This run uses the ASAP7 PDK with modified .lib files. The gates' delay, capacitance and power values were changed, so the results differ from those of the original ASAP7. The other PDK files (.lef, .gds, wire RC) are unchanged.

===== src/rtl/mem_access_ctrl.sv =====
// Two-port (fetch / load-store) arbiter and MAR/RAM/MDR strobe sequencer.
// Moore FSM: every strobe and done pulse is decoded from registered state.
module mem_access_ctrl #(
  parameter int ADDR_W  = 9,
  parameter int DATA_W  = 32,
  parameter int RAM_LAT = 1
) (
  input  logic              clock,
  input  logic              clear,
  input  logic              if_req,
  input  logic [ADDR_W-1:0] if_addr,
  output logic              if_done,
  input  logic              ls_req,
  input  logic              ls_we,
  input  logic [ADDR_W-1:0] ls_addr,
  input  logic [DATA_W-1:0] ls_wdata,
  output logic              ls_done,
  output logic [DATA_W-1:0] rdata,
  output logic              busy,
  output logic [ADDR_W-1:0] mar_bus,
  output logic              MARin,
  output logic              read,
  output logic              write,
  output logic              MDRin,
  output logic [DATA_W-1:0] mem_wdata,
  input  logic [DATA_W-1:0] mdr_q,
  output logic [2:0]        dbg_state
);

  typedef enum logic [2:0] {
    S_IDLE    = 3'd0,
    S_MAR     = 3'd1,
    S_ACCESS  = 3'd2,
    S_CAPTURE = 3'd3,
    S_WRITE   = 3'd4,
    S_DONE    = 3'd5
  } state_t;

  // ACCESS lasts RAM_LAT cycles; a latency of 0 is treated as 1.
  localparam logic [2:0] LAT_M1 = (RAM_LAT <= 1) ? 3'd0 : 3'(RAM_LAT - 1);

  state_t            state_q, state_d;
  logic [2:0]        cnt_q, cnt_d;
  logic [ADDR_W-1:0] addr_q, addr_d;
  logic [DATA_W-1:0] wdata_q, wdata_d;
  logic              we_q, we_d;
  logic              owner_ls_q, owner_ls_d;
  logic              last_ls_q, last_ls_d;
  logic              grant_ls;

  always_ff @(posedge clock or negedge clear) begin
    if (!clear) begin
      state_q    <= S_IDLE;
      cnt_q      <= '0;
      addr_q     <= '0;
      wdata_q    <= '0;
      we_q       <= 1'b0;
      owner_ls_q <= 1'b0;
      last_ls_q  <= 1'b0;
    end else begin
      state_q    <= state_d;
      cnt_q      <= cnt_d;
      addr_q     <= addr_d;
      wdata_q    <= wdata_d;
      we_q       <= we_d;
      owner_ls_q <= owner_ls_d;
      last_ls_q  <= last_ls_d;
    end
  end

  // LS wins a tie unless it won the previous grant.
  assign grant_ls = ls_req & (~if_req | ~last_ls_q);

  always_comb begin
    state_d    = state_q;
    cnt_d      = cnt_q;
    addr_d     = addr_q;
    wdata_d    = wdata_q;
    we_d       = we_q;
    owner_ls_d = owner_ls_q;
    last_ls_d  = last_ls_q;
    case (state_q)
      S_IDLE: begin
        if (if_req || ls_req) begin
          state_d    = S_MAR;
          owner_ls_d = grant_ls;
          last_ls_d  = grant_ls;
          addr_d     = grant_ls ? ls_addr : if_addr;
          we_d       = grant_ls & ls_we;
          wdata_d    = grant_ls ? ls_wdata : '0;
        end
      end
      S_MAR: begin
        if (we_q) begin
          state_d = S_WRITE;
        end else begin
          state_d = S_ACCESS;
          cnt_d   = LAT_M1;
        end
      end
      S_ACCESS: begin
        if (cnt_q == 3'd0) state_d = S_CAPTURE;
        else               cnt_d   = cnt_q - 3'd1;
      end
      S_CAPTURE: state_d = S_DONE;
      S_WRITE:   state_d = S_DONE;
      S_DONE:    state_d = S_IDLE;
      default:   state_d = S_IDLE;
    endcase
  end

  always_comb begin
    MARin   = 1'b0;
    read    = 1'b0;
    write   = 1'b0;
    MDRin   = 1'b0;
    if_done = 1'b0;
    ls_done = 1'b0;
    case (state_q)
      S_MAR:     MARin = 1'b1;
      S_ACCESS:  read  = 1'b1;
      S_CAPTURE: begin
        read  = 1'b1;
        MDRin = 1'b1;
      end
      S_WRITE:   write = 1'b1;
      S_DONE: begin
        if_done = ~owner_ls_q;
        ls_done = owner_ls_q;
      end
      default: ;
    endcase
  end

  assign busy      = (state_q != S_IDLE);
  assign mar_bus   = addr_q;
  assign mem_wdata = wdata_q;
  assign rdata     = mdr_q;
  assign dbg_state = state_q;

endmodule


===== config.mk =====
export PLATFORM = asap7
export DESIGN_NAME = mem_access_ctrl
export DESIGN_NICKNAME = d
export VERILOG_FILES = /design/src/rtl/mem_access_ctrl.sv
export SDC_FILE = /design/constraint.sdc
export NUM_CORES = 1
export LEC_CHECK = 0
export ABC_AREA = 1
export BC_NLDM_LIB_FILES = /design/modified/asap7sc7p5t_AO_RVT_FF_nldm_211120.lib /design/modified/asap7sc7p5t_INVBUF_RVT_FF_nldm_220122.lib /design/modified/asap7sc7p5t_OA_RVT_FF_nldm_211120.lib /design/modified/asap7sc7p5t_SIMPLE_RVT_FF_nldm_211120.lib /design/modified/asap7sc7p5t_SEQ_RVT_FF_nldm_220123.lib
export BUFFER_PORTS_ARGS = -buffer_cell BUFx3_ASAP7_75t_R
export CORE_MARGIN = 0.5
export CORE_UTILIZATION = 45
export CORNER = BC
export CTS_BUF_LIST = BUFx4_ASAP7_75t_R BUFx8_ASAP7_75t_R BUFx16f_ASAP7_75t_R
export DETAILED_ROUTE_END_ITERATION = 7
export PLACE_DENSITY = 0.79
export SLEW_MARGIN = 25
export SYNTH_ARGS = -nofsm -noshare
export SYNTH_HDL_FRONTEND = slang
export SYNTH_SLANG_ARGS = --single-unit
export TNS_END_PERCENT = 1

===== constraint.sdc =====
# times in ps, capacitances in fF
create_clock -name clock -period 252 [get_ports clock]
set_input_delay 25.2 -clock clock [delete_from_list [all_inputs] [get_ports clock]]
set_output_delay 25.2 -clock clock [all_outputs]
set_load 10 [all_outputs]

===== asap7_excerpts/config.mk =====
# Some lines of asap7/config.mk
# The design's config.mk overrides what is set with ?=.
export DONT_USE_CELLS          = *x1p*_ASAP7* *xp*_ASAP7*
export DONT_USE_CELLS          += SDF* ICG*
export IO_PLACER_H             ?= M4
export IO_PLACER_V             ?= M5
export PLACE_DENSITY ?= 0.60
export MIN_ROUTING_LAYER       ?= M2
export MIN_CLK_ROUTING_LAYER   ?= M4
export MAX_ROUTING_LAYER       ?= M7

===== asap7_excerpts/tech.lef =====
# Some lines of asap7/lef/asap7_tech_1x_201209.lef
LAYER M2
  TYPE ROUTING ;
  DIRECTION HORIZONTAL ;
  WIDTH 0.018 ;
  PITCH 0.045 0.036 ;
END M2
LAYER M3
  TYPE ROUTING ;
  DIRECTION VERTICAL ;
  PITCH 0.036 ;
  WIDTH 0.018 ;
END M3
LAYER M4
  TYPE ROUTING ;
  DIRECTION HORIZONTAL ;
  PITCH 0.048 ;
  WIDTH 0.024 ;
END M4
LAYER M5
  TYPE ROUTING ;
  DIRECTION VERTICAL ;
  PITCH 0.048 ;
  WIDTH 0.024 ;
END M5
LAYER M6
  TYPE ROUTING ;
  DIRECTION HORIZONTAL ;
  PITCH 0.064 ;
  WIDTH 0.032 ;
END M6
LAYER M7
  TYPE ROUTING ;
  DIRECTION VERTICAL ;
  PITCH 0.064 ;
  WIDTH 0.032 ;
  TYPE ROUTING ;
  DIRECTION VERTICAL ;
END M7
# Some lines of asap7/lef/asap7sc7p5t_28_R_1x_220121a.lef
SITE asap7sc7p5t
  CLASS CORE ;
  SIZE 0.054 BY 0.270 ;
END asap7sc7p5t

===== asap7_excerpts/setRC.tcl =====
# Some lines of asap7/setRC.tcl
# kohm/um and fF/um, for estimates until the routed wires are extracted.
set_layer_rc -layer M2 -resistance 4.62311E-02 -capacitance 1.84542E-01
set_layer_rc -layer M3 -resistance 3.63251E-02 -capacitance 1.53955E-01
set_layer_rc -layer M4 -resistance 2.03083E-02 -capacitance 1.89434E-01
set_layer_rc -layer M5 -resistance 1.93005E-02 -capacitance 1.71593E-01
set_layer_rc -layer M6 -resistance 1.18619E-02 -capacitance 1.76146E-01
set_layer_rc -layer M7 -resistance 1.25311E-02 -capacitance 1.47030E-01
set_wire_rc -signal -resistance 3.23151E-02 -capacitance 1.73323E-01
set_wire_rc -clock -resistance 5.13971E-02 -capacitance 1.44549E-01

===== asap7_excerpts/modified/cells.lib =====
/* Modified .lib (not the original ASAP7 values) */
/* An excerpt, not the whole library; the values are the modified ones that the flow read. Cells:
   for some kinds of gate, the type with the most instances after synthesis (run 1). It also covers
   part of the worst setup path after synthesis (run 1). Delay tables are given for some arcs of
   that path, cut to the rows and columns near its slews and loads. Of an arc's conditions, only
   those that set its delay on the path are kept. Further tables are examples, with their first few
   index points only. Units and nominal conditions, the same in each file, are given once. Other
   cells, attributes and tables are omitted. */
/* /design/modified/asap7sc7p5t_AO_RVT_FF_nldm_211120.lib (modified) */
library (asap7sc7p5t_AO_RVT_FF_nldm_211120) {
  delay_model : table_lookup;
  capacitive_load_unit (1,ff);
  leakage_power_unit : "1pW";
  time_unit : "1ps";
  voltage_unit : "1V";
  nom_voltage : 0.77;
  lu_table_template (delay_template_7x7_x1) {
    variable_1 : input_net_transition;
    variable_2 : total_output_net_capacitance;
  }
  cell (AO21x1_ASAP7_75t_R) {
    area : 0.08748;
    leakage_power () {
      value : 104.979;
    }
    pin (Y) {
      direction : output;
      function : "(A1 * A2) + (B)";
      max_capacitance : 46.08;
      timing () {
        related_pin : "A1";
        timing_sense : positive_unate;
        timing_type : combinational;
        cell_rise (delay_template_7x7_x1) {
          index_1 ("5, 10");
          index_2 ("0.72, 1.44, 2.88");
          values ( \
            "18.3352, 21.7176, 27.7761", \
            "19.6407, 23.0287, 29.0791" \
          );
        }
      }
    }
    pin (A1) {
      direction : input;
      capacitance : 0.81221;
      rise_capacitance : 0.81221;
      fall_capacitance : 0.801192;
    }
    pin (A2) {
      direction : input;
      capacitance : 0.830767;
      rise_capacitance : 0.830767;
      fall_capacitance : 0.830541;
    }
    pin (B) {
      direction : input;
      capacitance : 0.831147;
      rise_capacitance : 0.821132;
      fall_capacitance : 0.831147;
    }
  }
}
/* /design/modified/asap7sc7p5t_INVBUF_RVT_FF_nldm_220122.lib (modified) */
library (asap7sc7p5t_INVBUF_RVT_FF_nldm_211120) {
  lu_table_template (delay_template_7x7_x1) {
    variable_1 : input_net_transition;
    variable_2 : total_output_net_capacitance;
  }
  power_lut_template (power_template_7x7_x1) {
    variable_1 : input_transition_time;
    variable_2 : total_output_net_capacitance;
  }
  cell (BUFx2_ASAP7_75t_R) {
    area : 0.0729;
    leakage_power () {
      value : 112.202;
    }
    pin (Y) {
      direction : output;
      function : "A";
      max_capacitance : 92.16;
      timing () {
        related_pin : "A";
        timing_sense : positive_unate;
        timing_type : combinational;
        cell_rise (delay_template_7x7_x1) {
          index_1 ("40, 80");
          index_2 ("5.76, 11.52, 23.04");
          values ( \
            "45.0297, 57.9516, 83.1442", \
            "53.3019, 66.1282, 91.474" \
          );
        }
      }
    }
    pin (A) {
      direction : input;
      capacitance : 0.657828;
      rise_capacitance : 0.657828;
      fall_capacitance : 0.657445;
    }
  }
  cell (INVx1_ASAP7_75t_R) {
    area : 0.04374;
    leakage_power () {
      value : 62.2969;
    }
    pin (Y) {
      direction : output;
      function : "!A";
      max_capacitance : 46.08;
      internal_power () {
        related_pin : "A";
        rise_power (power_template_7x7_x1) {
          index_1 ("5, 10");
          index_2 ("0.72, 1.44");
          values ( \
            "0.16392, 0.168822", \
            "0.157827, 0.160777" \
          );
        }
      }
    }
    pin (A) {
      direction : input;
      capacitance : 0.642693;
      rise_capacitance : 0.642657;
      fall_capacitance : 0.642693;
    }
  }
  cell (INVx3_ASAP7_75t_R) {
    area : 0.0729;
    pin (Y) {
      direction : output;
      function : "!A";
      max_capacitance : 92.16;
      timing () {
        related_pin : "A";
        timing_sense : negative_unate;
        timing_type : combinational;
        cell_rise (delay_template_7x7_x1) {
          index_1 ("10, 20, 40");
          index_2 ("11.52, 23.04");
          values ( \
            "20.1535, 33.4624", \
            "24.6555, 38.2399", \
            "32.8301, 47.5968" \
          );
        }
      }
    }
    pin (A) {
      direction : input;
      capacitance : 1.84188;
      rise_capacitance : 1.84115;
      fall_capacitance : 1.84188;
    }
  }
}
/* /design/modified/asap7sc7p5t_OA_RVT_FF_nldm_211120.lib (modified) */
library (asap7sc7p5t_OA_RVT_FF_nldm_211120) {
  lu_table_template (delay_template_7x7_x1) {
    variable_1 : input_net_transition;
    variable_2 : total_output_net_capacitance;
  }
  power_lut_template (power_template_7x7_x1) {
    variable_1 : input_transition_time;
    variable_2 : total_output_net_capacitance;
  }
  cell (OAI21x1_ASAP7_75t_R) {
    area : 0.11664;
    leakage_power () {
      value : 229.852;
    }
    pin (Y) {
      direction : output;
      function : "(!A1 * !A2) + (!B)";
      max_capacitance : 46.08;
      timing () {
        related_pin : "B";
        timing_sense : negative_unate;
        timing_type : combinational;
        when : "(!A1 * A2)";
        cell_rise (delay_template_7x7_x1) {
          index_1 ("10, 20, 40");
          index_2 ("0.72, 1.44");
          values ( \
            "6.05888, 7.43138", \
            "7.88467, 9.7515", \
            "10.3631, 12.9017" \
          );
        }
      }
      internal_power () {
        related_pin : "B";
        when : "(!A1 * A2)";
        rise_power (power_template_7x7_x1) {
          index_1 ("5, 10");
          index_2 ("0.72, 1.44");
          values ( \
            "0.578347, 0.58953", \
            "0.564949, 0.571697" \
          );
        }
      }
    }
    pin (A1) {
      direction : input;
      capacitance : 1.47466;
      rise_capacitance : 1.47466;
      fall_capacitance : 1.45765;
    }
    pin (A2) {
      direction : input;
      capacitance : 1.28391;
      rise_capacitance : 1.28236;
      fall_capacitance : 1.28391;
    }
    pin (B) {
      direction : input;
      capacitance : 1.64088;
      rise_capacitance : 1.64014;
      fall_capacitance : 1.64088;
    }
  }
}
/* /design/modified/asap7sc7p5t_SIMPLE_RVT_FF_nldm_211120.lib (modified) */
library (asap7sc7p5t_SIMPLE_RVT_FF_nldm_250407) {
  lu_table_template (delay_template_7x7) {
    variable_1 : input_net_transition;
    variable_2 : total_output_net_capacitance;
  }
  cell (AND4x1_ASAP7_75t_R) {
    area : 0.10206;
    cell_leakage_power : 163.075;
    leakage_power () {
      value : 163.075;
    }
    pin (Y) {
      direction : output;
      function : "(A * B * C * D)";
      max_capacitance : 46.08;
      timing () {
        related_pin : "A";
        timing_sense : positive_unate;
        timing_type : combinational;
        cell_rise (delay_template_7x7) {
          index_1 ("5, 10");
          index_2 ("0.72, 1.44, 2.88");
          values ( \
            "31.9776, 36.8249, 44.9618", \
            "33.9224, 38.7675, 46.8841" \
          );
        }
      }
    }
    pin (A) {
      direction : input;
      capacitance : 0.598407;
      rise_capacitance : 0.597313;
      fall_capacitance : 0.598407;
    }
    pin (B) {
      direction : input;
      capacitance : 0.558612;
      rise_capacitance : 0.558612;
      fall_capacitance : 0.549018;
    }
    pin (C) {
      direction : input;
      capacitance : 0.557021;
      rise_capacitance : 0.557021;
      fall_capacitance : 0.546575;
    }
    pin (D) {
      direction : input;
      capacitance : 0.573351;
      rise_capacitance : 0.573351;
      fall_capacitance : 0.562242;
    }
  }
  cell (NAND2x1_ASAP7_75t_R) {
    area : 0.08748;
    cell_leakage_power : 104.423;
    leakage_power () {
      value : 104.423;
    }
    pin (Y) {
      direction : output;
      function : "(!A) + (!B)";
      max_capacitance : 46.08;
    }
    pin (A) {
      direction : input;
      capacitance : 1.31636;
      rise_capacitance : 1.31636;
      fall_capacitance : 1.27528;
    }
    pin (B) {
      direction : input;
      capacitance : 1.31827;
      rise_capacitance : 1.31631;
      fall_capacitance : 1.31827;
    }
  }
  cell (NAND2x2_ASAP7_75t_R) {
    area : 0.1458;
    pin (Y) {
      direction : output;
      function : "(!A) + (!B)";
      max_capacitance : 92.16;
      timing () {
        related_pin : "B";
        timing_sense : negative_unate;
        timing_type : combinational;
        cell_rise (delay_template_7x7) {
          index_1 ("20, 40");
          index_2 ("5.76, 11.52");
          values ( \
            "29.2622, 42.3864", \
            "38.5531, 53.9356" \
          );
        }
      }
    }
    pin (A) {
      direction : input;
      capacitance : 2.56089;
      rise_capacitance : 2.56089;
      fall_capacitance : 2.48415;
    }
    pin (B) {
      direction : input;
      capacitance : 2.71055;
      rise_capacitance : 2.7059;
      fall_capacitance : 2.71055;
    }
  }
  cell (NOR2x1_ASAP7_75t_R) {
    area : 0.08748;
    cell_leakage_power : 123.857;
    leakage_power () {
      value : 123.857;
    }
    pin (Y) {
      direction : output;
      function : "(!A * !B)";
      max_capacitance : 46.08;
    }
    pin (A) {
      direction : input;
      capacitance : 1.25286;
      rise_capacitance : 1.21066;
      fall_capacitance : 1.25286;
    }
    pin (B) {
      direction : input;
      capacitance : 1.26982;
      rise_capacitance : 1.26982;
      fall_capacitance : 1.26756;
    }
  }
  cell (NOR2x2_ASAP7_75t_R) {
    area : 0.1458;
    pin (Y) {
      direction : output;
      function : "(!A * !B)";
      max_capacitance : 92.16;
      timing () {
        related_pin : "A";
        timing_sense : negative_unate;
        timing_type : combinational;
        cell_fall (delay_template_7x7) {
          index_1 ("40, 80, 160");
          index_2 ("2.88, 5.76");
          values ( \
            "19.6659, 25.5378", \
            "25.5665, 33.2932", \
            "33.5688, 43.6286" \
          );
        }
      }
    }
    pin (A) {
      direction : input;
      capacitance : 2.42456;
      rise_capacitance : 2.3446;
      fall_capacitance : 2.42456;
    }
    pin (B) {
      direction : input;
      capacitance : 2.56057;
      rise_capacitance : 2.56057;
      fall_capacitance : 2.55571;
    }
  }
  cell (OR2x2_ASAP7_75t_R) {
    area : 0.08748;
    cell_leakage_power : 217.87;
    leakage_power () {
      value : 217.87;
    }
    pin (Y) {
      direction : output;
      function : "(A) + (B)";
      max_capacitance : 92.16;
      timing () {
        related_pin : "A";
        timing_sense : positive_unate;
        timing_type : combinational;
        cell_rise (delay_template_7x7) {
          index_1 ("5, 10, 20");
          index_2 ("1.44, 2.88");
          values ( \
            "17.7118, 20.6324", \
            "19.6471, 22.5601", \
            "23.2945, 26.2074" \
          );
        }
      }
    }
    pin (A) {
      direction : input;
      capacitance : 0.72339;
      rise_capacitance : 0.707504;
      fall_capacitance : 0.72339;
    }
    pin (B) {
      direction : input;
      capacitance : 0.720773;
      rise_capacitance : 0.720773;
      fall_capacitance : 0.720053;
    }
  }
  cell (TIEHIx1_ASAP7_75t_R) {
    area : 0.04374;
    cell_leakage_power : 1.70375;
    leakage_power () {
      value : 1.70375;
    }
    pin (H) {
      direction : output;
      function : "1";
    }
  }
  cell (XOR2x2_ASAP7_75t_R) {
    area : 0.16038;
    cell_leakage_power : 266.547;
    leakage_power () {
      value : 266.547;
    }
    pin (Y) {
      direction : output;
      function : "(A * !B) + (!A * B)";
      max_capacitance : 92.16;
      timing () {
        related_pin : "A";
        timing_sense : non_unate;
        timing_type : combinational;
        cell_rise (delay_template_7x7) {
          index_1 ("5, 10");
          index_2 ("1.44, 2.88, 5.76");
          values ( \
            "36.6146, 40.7124, 47.6881", \
            "38.9404, 43.0448, 50.0191" \
          );
        }
      }
    }
    pin (A) {
      direction : input;
      capacitance : 1.16512;
      rise_capacitance : 1.0749;
      fall_capacitance : 1.16512;
    }
    pin (B) {
      direction : input;
      capacitance : 1.26564;
      rise_capacitance : 1.26564;
      fall_capacitance : 1.25798;
    }
  }
}
/* /design/modified/asap7sc7p5t_SEQ_RVT_FF_nldm_220123.lib (modified) */
library (asap7sc7p5t_SEQ_RVT_FF_nldm_220123) {
  lu_table_template (delay_template_7x7) {
    variable_1 : input_net_transition;
    variable_2 : total_output_net_capacitance;
  }
  power_lut_template (passive_power_template_7x1) {
    variable_1 : input_transition_time;
  }
  cell (DFFASRHQNx1_ASAP7_75t_R) {
    area : 0.37908;
    leakage_power () {
      value : 245.966;
    }
    pin (QN) {
      direction : output;
      function : "IQN";
      max_capacitance : 46.08;
      timing () {
        related_pin : "CLK";
        timing_sense : non_unate;
        timing_type : rising_edge;
        cell_fall (delay_template_7x7) {
          index_1 ("5, 10, 20");
          index_2 ("1.44, 2.88, 5.76");
          values ( \
            "35.5878, 41.1458, 49.6231", \
            "36.9406, 42.4992, 50.9739", \
            "39.401, 44.9672, 53.4424" \
          );
        }
      }
    }
    pin (CLK) {
      direction : input;
      capacitance : 0.452837;
      rise_capacitance : 0.452837;
      fall_capacitance : 0.452662;
      internal_power () {
        when : "(!D * !RESETN * !SETN * !QN)";
        rise_power (passive_power_template_7x1) {
          index_1 ("5, 10, 20");
          values ( \
            "0.24753, 0.243948, 0.240479" \
          );
        }
      }
    }
    pin (D) {
      direction : input;
      capacitance : 0.561086;
      rise_capacitance : 0.561086;
      fall_capacitance : 0.55846;
    }
    pin (RESETN) {
      direction : input;
      capacitance : 0.722618;
      rise_capacitance : 0.722618;
      fall_capacitance : 0.720273;
    }
    pin (SETN) {
      direction : input;
      capacitance : 1.04801;
      rise_capacitance : 1.0459;
      fall_capacitance : 1.04801;
    }
    ff (IQN,IQNN) {
      clear : "!SETN";
      clocked_on : "CLK";
      next_state : "!D";
      preset : "!RESETN";
    }
  }
}

Results with the modified .lib:
Use of the excerpt's cells after synthesis (run 1)
Instances and area
  INVx1: number 94, area 4.112 um^2
  OAI21x1: number 91, area 10.614 um^2
  DFFASRHQNx1: number 49, area 18.575 um^2
  BUFx2: number 41, area 2.989 um^2
  NOR2x1: number 12, area 1.050 um^2
  NAND2x1: number 10, area 0.875 um^2
  AND4x1: number 2, area 0.204 um^2
  XOR2x2: number 1, area 0.160 um^2
  NAND2x2: number 1, area 0.146 um^2
  NOR2x2: number 1, area 0.146 um^2
  AO21x1: number 1, area 0.087 um^2
  OR2x2: number 1, area 0.087 um^2
  INVx3: number 1, area 0.073 um^2
  TIEHIx1: number 1, area 0.044 um^2
  types not in the excerpt (6): number 23, area 2.668 um^2
  total: number 329, area 41.830 um^2

Slew, load and delay along the worst setup path after synthesis (run 1)
Ideal clock, no wire load.
Start of the path
  path kind: register to register
  launch clock arrival: 0.0 ps
Arcs
  DFFASRHQNx1: pins CLK to QN, edge in and out rise to fall, input transition 0.0 ps, fanout 1, load 1.52 fF, arc delay 34.5 ps, arrival at the output 34.5 ps
  BUFx6f: pins A to Y, edge in and out fall to fall, input transition 17.1 ps, fanout 8, load 8.90 fF, arc delay 30.8 ps, arrival at the output 65.3 ps
  INVx3: pins A to Y, edge in and out fall to rise, input transition 18.4 ps, fanout 3, load 13.56 fF, arc delay 26.3 ps, arrival at the output 91.7 ps
  NOR2x2: pins A to Y, edge in and out rise to fall, input transition 40.2 ps, fanout 3, load 4.57 fF, arc delay 23.1 ps, arrival at the output 114.8 ps
  NAND2x2: pins B to Y, edge in and out fall to rise, input transition 29.5 ps, fanout 9, load 8.47 fF, arc delay 40.3 ps, arrival at the output 155.2 ps
  BUFx2: pins A to Y, edge in and out rise to rise, input transition 56.3 ps, fanout 10, load 21.54 fF, arc delay 83.3 ps, arrival at the output 238.4 ps
  OAI21x1: pins A2 to Y, edge in and out rise to fall, input transition 110.6 ps, fanout 1, load 1.64 fF, arc delay 17.9 ps, arrival at the output 256.4 ps
  OAI21x1: pins B to Y, edge in and out fall to rise, input transition 27.6 ps, fanout 1, load 0.56 fF, arc delay 8.4 ps, arrival at the output 264.7 ps
End of the path
  arrival: 264.7 ps
  data required time: 238.2 ps
  slack: -26.5 ps

Results with the modified .lib:
==> results of run 1 <==
==> sequential cells by signal, indices dropped and copies added, names as in the netlist <==
signal,flops
cnt_q,3
dbg_state,3
last_ls_q,1
mar_bus,9
mem_wdata,32
we_q,1
==> per-layer routing <==
metal | global-route usage (%) | part of all wire [%] | up-vias
M7 | 0 | 0 | -
M6 | 0.420 | 0.12 | 0
M5 | 2.96 | 5.0 | 14
M4 | 3.36 | 10 | 101
M3 | 21.8 | 52 | 193
M2 | 20.0 | 32 | 1792
M1 | - | - | 1331
==> logic make-up after synthesis <==
group,Yosys count,share of synthesized area (%)
other,1,0.105
AND/OR/NAND/NOR,32,7.56
AO/OA/AOI/OAI,103,28.4
buffers and inverters,143,19.2
flip-flops,49,44.4
XOR/XNOR,1,0.383
==> power by group through the flow <==
stage               Sequential, mW  Clock (mW)  Combinational, mW
floorplan                    0.362           0               1.16
global placement             0.367           0               1.34
global route                 0.369       0.154               1.50
detailed placement           0.368           0               1.35
CTS                          0.363       0.147               1.45
finish                       0.362       0.145               1.45
==> cell type report <==
type / instances / area [um2]
well taps: 70 / 2.04
clock inverters: 1 / 0.0437
multi-input cells: 136 / 15.3
tie cells: 49 / 2.14
clock buffers: 6 / 0.685
inverters: 97 / 4.39
repair buffers: 204 / 17.7
fillers: 451 / 29.5
flip-flops and latches: 49 / 18.6
==> repair_timing <==
item	4_1_cts	5_1_grt
endpoints found under the hold margin	91	0
setup endpoints to repair	7	29
pin swaps	2	0
hold buffers	85	0
resized for setup	22	5
setup buffers	4	0
==> how the worst min path moves through the flow <==
stage / end / cells after the start
2_1_floorplan: cnt_q[0] / 0
3_3_place_gp: cnt_q[0] / 1
3_5_place_dp: cnt_q[0] / 1
4_1_cts: mar_bus[2] / 5
5_1_grt: mem_wdata[20] / 5
6_report: mem_wdata[13] / 2
==> metrics by stage <==
stage	setup WS, ps	hold slack (ps)
floorplan	-9.20	10.3
global placement	23.5	39.0
detailed placement	19.9	39.3
CTS	-18.1	12.5
global route	-25.1	12.1
finish	-17.5	8.83
==> layout by cell type, fill, tap and decap left out <==
cell         count
AND3x1           1
AND3x2           1
AND4x1           2
AO21x1           1
BUFx12f          2
BUFx2           85
BUFx3          104
BUFx4            5
BUFx4f           1
BUFx6f          12
BUFx8            1
DFFASRHQNx1     49
INVx1           93
INVx2            1
INVx3            3
INVx4            1
NAND2x1         10
NAND2x2          1
NOR2x1          11
NOR2x2           2
NOR3x1           3
OA21x2          10
OAI21x1         91
OAI22x1          1
OR2x2            1
TIEHIx1         49
XOR2x2           1
==> results.ini, run 1 <==
[synth]
ys_types=20
synth_top_area_cell=DFFASRHQNx1
netlist_area_um2=41.8
synthArstFlopShare_pct=100
synth_seq_cells=49
synth_top_area_share_pct=44.4
synth.avg_cell_area_um2=0.127
ys_seq_area_share_pct=44.4
yosys_warnings=1
synthTopCellsByCount=INVx1 (94), OAI21x1 (91), DFFASRHQNx1 (49)
synthFlopType=DFFASRHQNx1
synth_area_leaders=DFFASRHQNx1 (44%), OAI21x1 (25%), INVx1 (9.8%), BUFx2 (7.1%), NOR2x1 (2.5%)
syn-instance-count=329
yosysMostFrequentCell=INVx1

[status]
violations=negative setup slack
status=finished, violations left

[routing]
wl_m2_um=280
wl_m3_um=450
drcViolationCount=0
wl_m4_um=90
wire_per_inst_um=1.42
first_pass_iters=2
drtIter0Drc=40
num_vias=3431
drtAntennaViolNets=0
vias_per_cell=5.61
routed_wl_um=866

[setup_path]
path_class=flip-flop to primary output
critPathLaunchType=flip-flop
critical_path.top_delay_family=buffers and inverters
r2r_slack_ps=7
r2r_start=dbg_state[0]
slowest_delay_ps=49
reg2reg_depth=7
crit_chain=INVx3, BUFx6f, AND4x1, BUFx6f
reg2reg_to=mem_wdata[30]
path_depth=4
crit_buf_inv=3
critPathMostFrequentCell=BUFx6f
crit_path_top_delay_cell=DFFASRHQNx1
crit_path_start=dbg_state[0]
cp.arrival_ps=244
crit_path_end=if_done
critPathMaxFanout=3
end_kind=primary output
crit_required_ps=227

[job]
cap_violations=0

[pwr]
p_int_uw=852
seq_power_share_pct=18.5
p_sw_mw=1.11
finalPower_mw=1.96
p_leak_nw=48.4
p_sw_share_pct=56.5
ir_worst_vdd_v=0.00979
clkPwrFrac_pct=7.4
power.density_nw_per_um2=32200
combPwrFrac_pct=74.1

[global_route]
grt_overflow=0
grt_max_degree=50
grt_pass1_wl_um=1460
first_global_vias=3446
grt.total_usage_pct=9.95

[floorplanning]
initial_core_util_pct=46.3
die_y_um=10.6
dieArea_um2=113
die_x_um=10.6
core_area_um2=90.3
pin_count=170
row_count=35

[sta]
fmax_mhz=3710
worst_slack_ps=-17.5
period_minus_slack_ps=269
post-route-period-util_pct=107
rsz0062_at_grt=yes
finalClockSkew_ps=3.62
drv_slew=0
max_slew_margin_pct=45.6
timing.final.hold_violations=0
setup_tns_ps=-56.8
final-setup-viol-count=6
tightest_slew_ps=174

[min_path]
hp-class=input pin to asynchronous set/reset pin

[clocking]
clock_path_buffers=2
numCtsBuffers=5
cts.sinks=49
cts_tree=built
cts-root-buf=BUFx4
cts_htree_levels=2
clk_pin_slew_ps=30
clkLatencyLatePin_ps=73

[placement]
portBuffers=105
gp_congestion=0.553
place_inst=516
dpl_cell_area_um2=52.6
place_hpwl_um=594

[cells_and_area]
final_nets=629
stdcell_area_um2=60.8
syn2layout_area_growth_pct=45.4
final_core_util_pct=67.3
drive_gt1_share_pct=42.6
final_cells=612
antenna_cells=0

(Power assumes the default switching activity.)
==> run 2, diff against run 1 <==
ABC_AREA = default   (was 1)
CTS_CLUSTER_SIZE = 10   (was default)
MAX_ROUTING_LAYER = M5   (was default)
PLACE_DENSITY = 0.82   (was 0.79)
Results with the modified .lib:
==> results.ini, run 2 <==
[sta]
fmax_mhz=3820  ; +2.9%
tightest_slew_ps=158  ; -15.9 ps
period_minus_slack_ps=262  ; -7.68 ps
post-route-period-util_pct=104  ; -3.0 points
max_slew_margin_pct=50.6  ; +5.0 points
worst_slack_ps=-9.80  ; +7.68 ps
finalClockSkew_ps=4.37  ; +0.750 ps
drv_slew=0  ; unchanged
rsz0062_at_grt=yes
final-setup-viol-count=23  ; +17
timing.final.hold_violations=0  ; unchanged

[synth]
synth_seq_cells=49  ; unchanged
synth.avg_cell_area_um2=0.146  ; +14%
synthArstFlopShare_pct=100  ; unchanged
synth_top_area_cell=DFFASRHQNx1
yosysMostFrequentCell=DFFASRHQNx1
synth_area_leaders=DFFASRHQNx1 (52%), AO22x1 (11%), BUFx2 (7.4%), INVx1 (5.8%), NAND2x1 (2.9%)
syn-instance-count=245  ; -26%
synthFlopType=DFFASRHQNx1
synth_top_area_share_pct=52.1  ; +7.7 points
ys_seq_area_share_pct=52.1  ; +7.7 points
ys_types=27  ; +35%
synthTopCellsByCount=DFFASRHQNx1 (49), INVx1 (47), BUFx2 (36)
yosys_warnings=1  ; unchanged
netlist_area_um2=35.6  ; -15%

[clocking]
clk_pin_slew_ps=33  ; +3 ps
numCtsBuffers=5  ; unchanged
clkLatencyLatePin_ps=73  ; about the same
cts_tree=built
cts_htree_levels=2  ; unchanged
cts-root-buf=BUFx4
cts.sinks=49  ; unchanged
clock_path_buffers=2  ; unchanged

[global_route]
first_global_vias=2921  ; -15%
grt_overflow=0  ; unchanged
grt.total_usage_pct=13.4  ; +3.4 points
grt_pass1_wl_um=1300  ; -11%
grt_max_degree=50  ; unchanged

[setup_path]
end_kind=primary output
r2r_slack_ps=-6  ; -12 ps
critPathMaxFanout=5  ; +2
r2r_start=last_ls_q
reg2reg_depth=3  ; -4
crit_required_ps=227  ; about the same
cp.arrival_ps=237  ; -8 ps
path_class=flip-flop to primary output
reg2reg_to=mem_wdata[9]
critPathLaunchType=flip-flop

[pwr]
finalPower_mw=1.90  ; -3.1%
power.density_nw_per_um2=35900  ; +11%
p_leak_nw=37.6  ; -22%
ir_worst_vdd_v=0.00852  ; -13%

[cells_and_area]
final_cell_mix=BUFx3 (101), BUFx2 (76), DFFASRHQNx1 (49), TIEHIx1 (49), INVx1 (45)
stdcell_area_um2=53.0  ; -13%
syn2layout_area_growth_pct=48.6
antenna_cells=0  ; unchanged
drive_gt1_share_pct=51.8  ; +9.2 points
final_nets=530  ; -16%
layout_commonest_cell=BUFx3
largest_register_ff_count=32  ; unchanged

[floorplanning]
pin_count=170  ; unchanged
row_count=32  ; -8.6%
die_x_um=9.90  ; -7.0%
initial_core_util_pct=46.6  ; +0.28 points
dieArea_um2=98.0  ; -13%
core_area_um2=76.5  ; -15%
die_y_um=9.90  ; -7.0%

[routing]
vias_per_cell=5.87  ; +4.6%
routed_wl_um=785  ; -9.4%
first_pass_iters=4  ; +2
drtAntennaViolNets=0  ; unchanged
drcViolationCount=0  ; unchanged
drtIter0Drc=50  ; +25%
wire_per_inst_um=1.55  ; +9.2%
num_vias=2980  ; -13%

[placement]
dpl_cell_area_um2=45.5  ; -14%
gp_congestion=0.619  ; +12%
portBuffers=105  ; unchanged
place_hpwl_um=510  ; -14%

[job]
cap_violations=0  ; unchanged

[status]
violations=negative setup slack
status=finished, violations left

[min_path]
hp-class=input pin to asynchronous set/reset pin

## run 2: how the worst max path moves through the flow
stage,start,depth (start not counted),end
final,dbg_state[1],3,if_done
after global routing,dbg_state[1],3,if_done
after CTS,dbg_state[2],3,MDRin
after detailed placement,last_ls_q,3,mem_wdata[9]
after global placement,last_ls_q,3,mem_wdata[20]
after floorplan,dbg_state[2],4,dbg_state[2]
## run 2: logic make-up (layout without fill, tap and decap cells)
kind of cell | Yosys count | after routing | share of synthesized area (%)
other cells | 1 | 49 | 0.123
flops | 49 | 49 | 52.1
buf+inv | 95 | 246 | 16.5
simple gates | 32 | 32 | 8.75
compound gates | 68 | 68 | 22.5
## run 2: worst max-delay path: stages, from the launching register on
cell	delay, ps
DFFASRHQNx1	53
BUFx6f	32
AND4x1	44
BUFx6f	34
## run 2: repair_timing
item | 4_1_cts | 5_1_grt
hold buffers | 76 | 0
setup buffers | 4 | 0
pin swaps | 2 | 11
gates resized for setup | 19 | 3
endpoints found under the hold margin | 91 | 0
setup endpoints to repair | 7 | 40
## run 2: cell type report
type	instances	area, um2
clock buffers	5	0.510
clock inverters	3	0.204
fillers	378	23.5
inverters	51	2.41
multi-input cells	100	11.3
flip-flops and latches	49	18.6
well taps	64	1.87
tie cells	49	2.14
repair buffers	187	16.0
## run 2: power breakdown
part	switching, mW	internal (mW)
clock network	0.0879	0.0500
registers	0.0822	0.350
logic	0.856	0.474
total	1.03	0.874
## run 2: layer usage
layer  global-route usage (%)  up-vias  wire (um)
M2                       21.6     1519        260
M4                       3.90      119         86
M6                          -        0          0
M5                       3.19        0         44
M3                       21.5      224        394
M7                          -        -          0
M1                          -     1118          -
## run 2: through the flow
stage | instances | utilization (%) | hold WS (ps) | worst slack [ps] | setup TNS, ps
floorplan | 293 | - | 10.3 | 5.48 | 0
global placement | 420 | 59.4 | 42.2 | 13.0 | 0
detailed placement | 420 | 59.4 | 42.8 | 5.34 | 0
CTS | 508 | 69.2 | 11.8 | -9.66 | -45.7
global route | 508 | 69.2 | 10.8 | -15.2 | -84.2
finish | 508 | 69.2 | 7.04 | -9.80 | -91.0
==> run 3, diff against run 2 <==
clock period = 250 ps   (was 252 ps; I/O delays follow)
Results with the modified .lib:
==> results.ini, run 3 (synthesis gave the netlist of run 2 again) <==
[placement]
gp_congestion=0.579  ; -6.5%
place_hpwl_um=500  ; -2.0%
portBuffers=105  ; unchanged
place_inst=421  ; +0.24%
dp_slack_ps=16.4  ; +11.1 ps

[status]
violations=negative setup slack
status=finished, violations left

[pwr]
ir_worst_vdd_v=0.00839  ; -1.5%
clkPwrFrac_pct=7.8  ; +0.5 points
finalPower_mw=1.89  ; -0.51%
seq_power_share_pct=23.1  ; +0.3 points
p_sw_share_pct=54.5  ; +0.45 points
p_sw_mw=1.03  ; +0.33%
combPwrFrac_pct=69.1  ; -0.9 points
p_int_uw=861  ; -1.5%
power.density_nw_per_um2=36000  ; +0.43%
p_leak_nw=36.6  ; -2.7%

[setup_path]
end_kind=primary output
critical_path.top_delay_family=flip-flops
crit_required_ps=225  ; -2 ps
path_class=flip-flop to primary output
cp.arrival_ps=243  ; +6 ps
critPathLaunchType=flip-flop
crit_chain=INVx2, AND4x1, BUFx6f
crit_buf_inv=2  ; unchanged
slowest_delay_ps=60  ; +6 ps
critPathMaxFanout=8  ; +3
crit_path_top_delay_cell=DFFASRHQNx1

[cells_and_area]
final_cell_mix=BUFx3 (104), BUFx2 (76), DFFASRHQNx1 (49), TIEHIx1 (49), INVx1 (45)
antenna_cells=0  ; unchanged
largest_register_ff_count=32  ; unchanged
syn2layout_area_growth_pct=47.2
drive_gt1_share_pct=51.6  ; -0.23 points
final_cells=508  ; unchanged
final_nets=530  ; unchanged
layout_commonest_cell=BUFx3
final_core_util_pct=68.6  ; -0.65 points

[routing]
routed_wl_um=781  ; -0.51%
drtAntennaViolNets=0  ; unchanged
drtIter0Drc=70  ; +40%
num_vias=3021  ; +1.4%
wire_per_inst_um=1.54  ; -0.51%
first_pass_iters=3  ; -1
drcViolationCount=0  ; unchanged
vias_per_cell=5.95  ; +1.4%

[sta]
rsz0062_at_grt=yes
finalClockSkew_ps=4.60  ; +0.233 ps
fmax_mhz=3740
tightest_slew_ps=167  ; +8.62 ps
post-route-period-util_pct=107
timing.final.hold_violations=0  ; unchanged
final-setup-viol-count=7  ; -70%
max_slew_margin_pct=47.9  ; -2.7 points
drv_slew=0  ; unchanged
period_minus_slack_ps=268
worst_slack_ps=-17.5  ; -7.70 ps
whs_ps=7.29  ; +0.251 ps

[job]
cap_violations=0  ; unchanged

[global_route]
grt_max_degree=50  ; unchanged
grt_pass1_wl_um=1300  ; -0.31%
first_global_vias=2963  ; +1.4%
use_m4_pct=3.61  ; -0.29 points
use_m3_pct=20.3  ; -1.2 points
gr-max-usage-layer=M2
grt_overflow=0  ; unchanged
grt.total_usage_pct=13.0  ; -0.39 points
grt.m2_usage_pct=21.4  ; -0.20 points

[clocking]
cts_tree=built
numCtsBuffers=5  ; unchanged
clkLatencyLatePin_ps=74  ; about the same
clock_path_buffers=2  ; unchanged
cts-root-buf=BUFx4
clk_pin_slew_ps=33  ; about the same
cts_htree_levels=2  ; unchanged
cts.sinks=49  ; unchanged

[floorplanning]
die_y_um=9.90  ; unchanged
initial_core_util_pct=46.6  ; unchanged
core_area_um2=76.5  ; unchanged
row_count=32  ; unchanged
die_x_um=9.90  ; unchanged
pin_count=170  ; unchanged
dieArea_um2=98.0  ; unchanged

[min_path]
hp-class=input pin to asynchronous set/reset pin

## run 3: area by class of cell
class	count	area (um2)
fill	376	24.0
sequential	49	18.6
timing repair buffer	187	15.6
multi-input combinational	100	11.2
inverter	51	2.35
tie	49	2.14
tap	64	1.87
clock buffer	5	0.510
clock inverter	3	0.248
## run 3: final timing paths
check / start / endpoint / slack, ps / depth (start not counted)
setup / recovery: dbg_state[2] / if_done / -18 / 3
hold / removal: clear / mem_wdata[21] / 7 / 2
setup reg to reg: dbg_state[2] / mem_wdata[25] / 10 / 4
hold reg to reg: cnt_q[2] / cnt_q[2] / 42 / 1
max in group asynchronous: clear / last_ls_q / 207 / 2
min in group clock: if_addr[6] / mar_bus[6] / 14 / 4
## run 3: worst reg2reg max path, stage by stage (launching register included)
cell and delay (ps):
DFFASRHQNx1 60, AND3x4 51, OAI21x1 12, BUFx4f 45, AO22x1 59
## run 3: power by group through the flow
stage	clock, mW	sequential (mW)	combinational (mW)
2_1_floorplan	0	0.421	1.05
3_3_place_gp	0	0.440	1.24
3_5_place_dp	0	0.443	1.25
4_1_cts	0.151	0.436	1.30
5_1_grt	0.157	0.445	1.34
6_report	0.148	0.436	1.31
## run 3: routing by layer
layer | routed length (um) | share of wire (%)
M7 | 0 | 0
M6 | 0 | 0
M5 | 49 | 6.3
M4 | 83 | 11
M3 | 382 | 49
M2 | 266 | 34
## run 3: what timing repair did
action	4_1_cts	5_1_grt
setup endpoints to repair	7	9
hold buffers	76	0
setup buffers	3	0
pin swaps	1	0
gates resized for setup	10	1
endpoints found under the hold margin	91	0
## run 3: metrics by stage
step                      cell area, um2  TNS [ps]
after floorplan                     37.8         0
after global placement              45.5         0
after detailed placement            45.5         0
after CTS                           52.4     -79.2
after global routing                52.5      -135
final                               52.5     -82.1
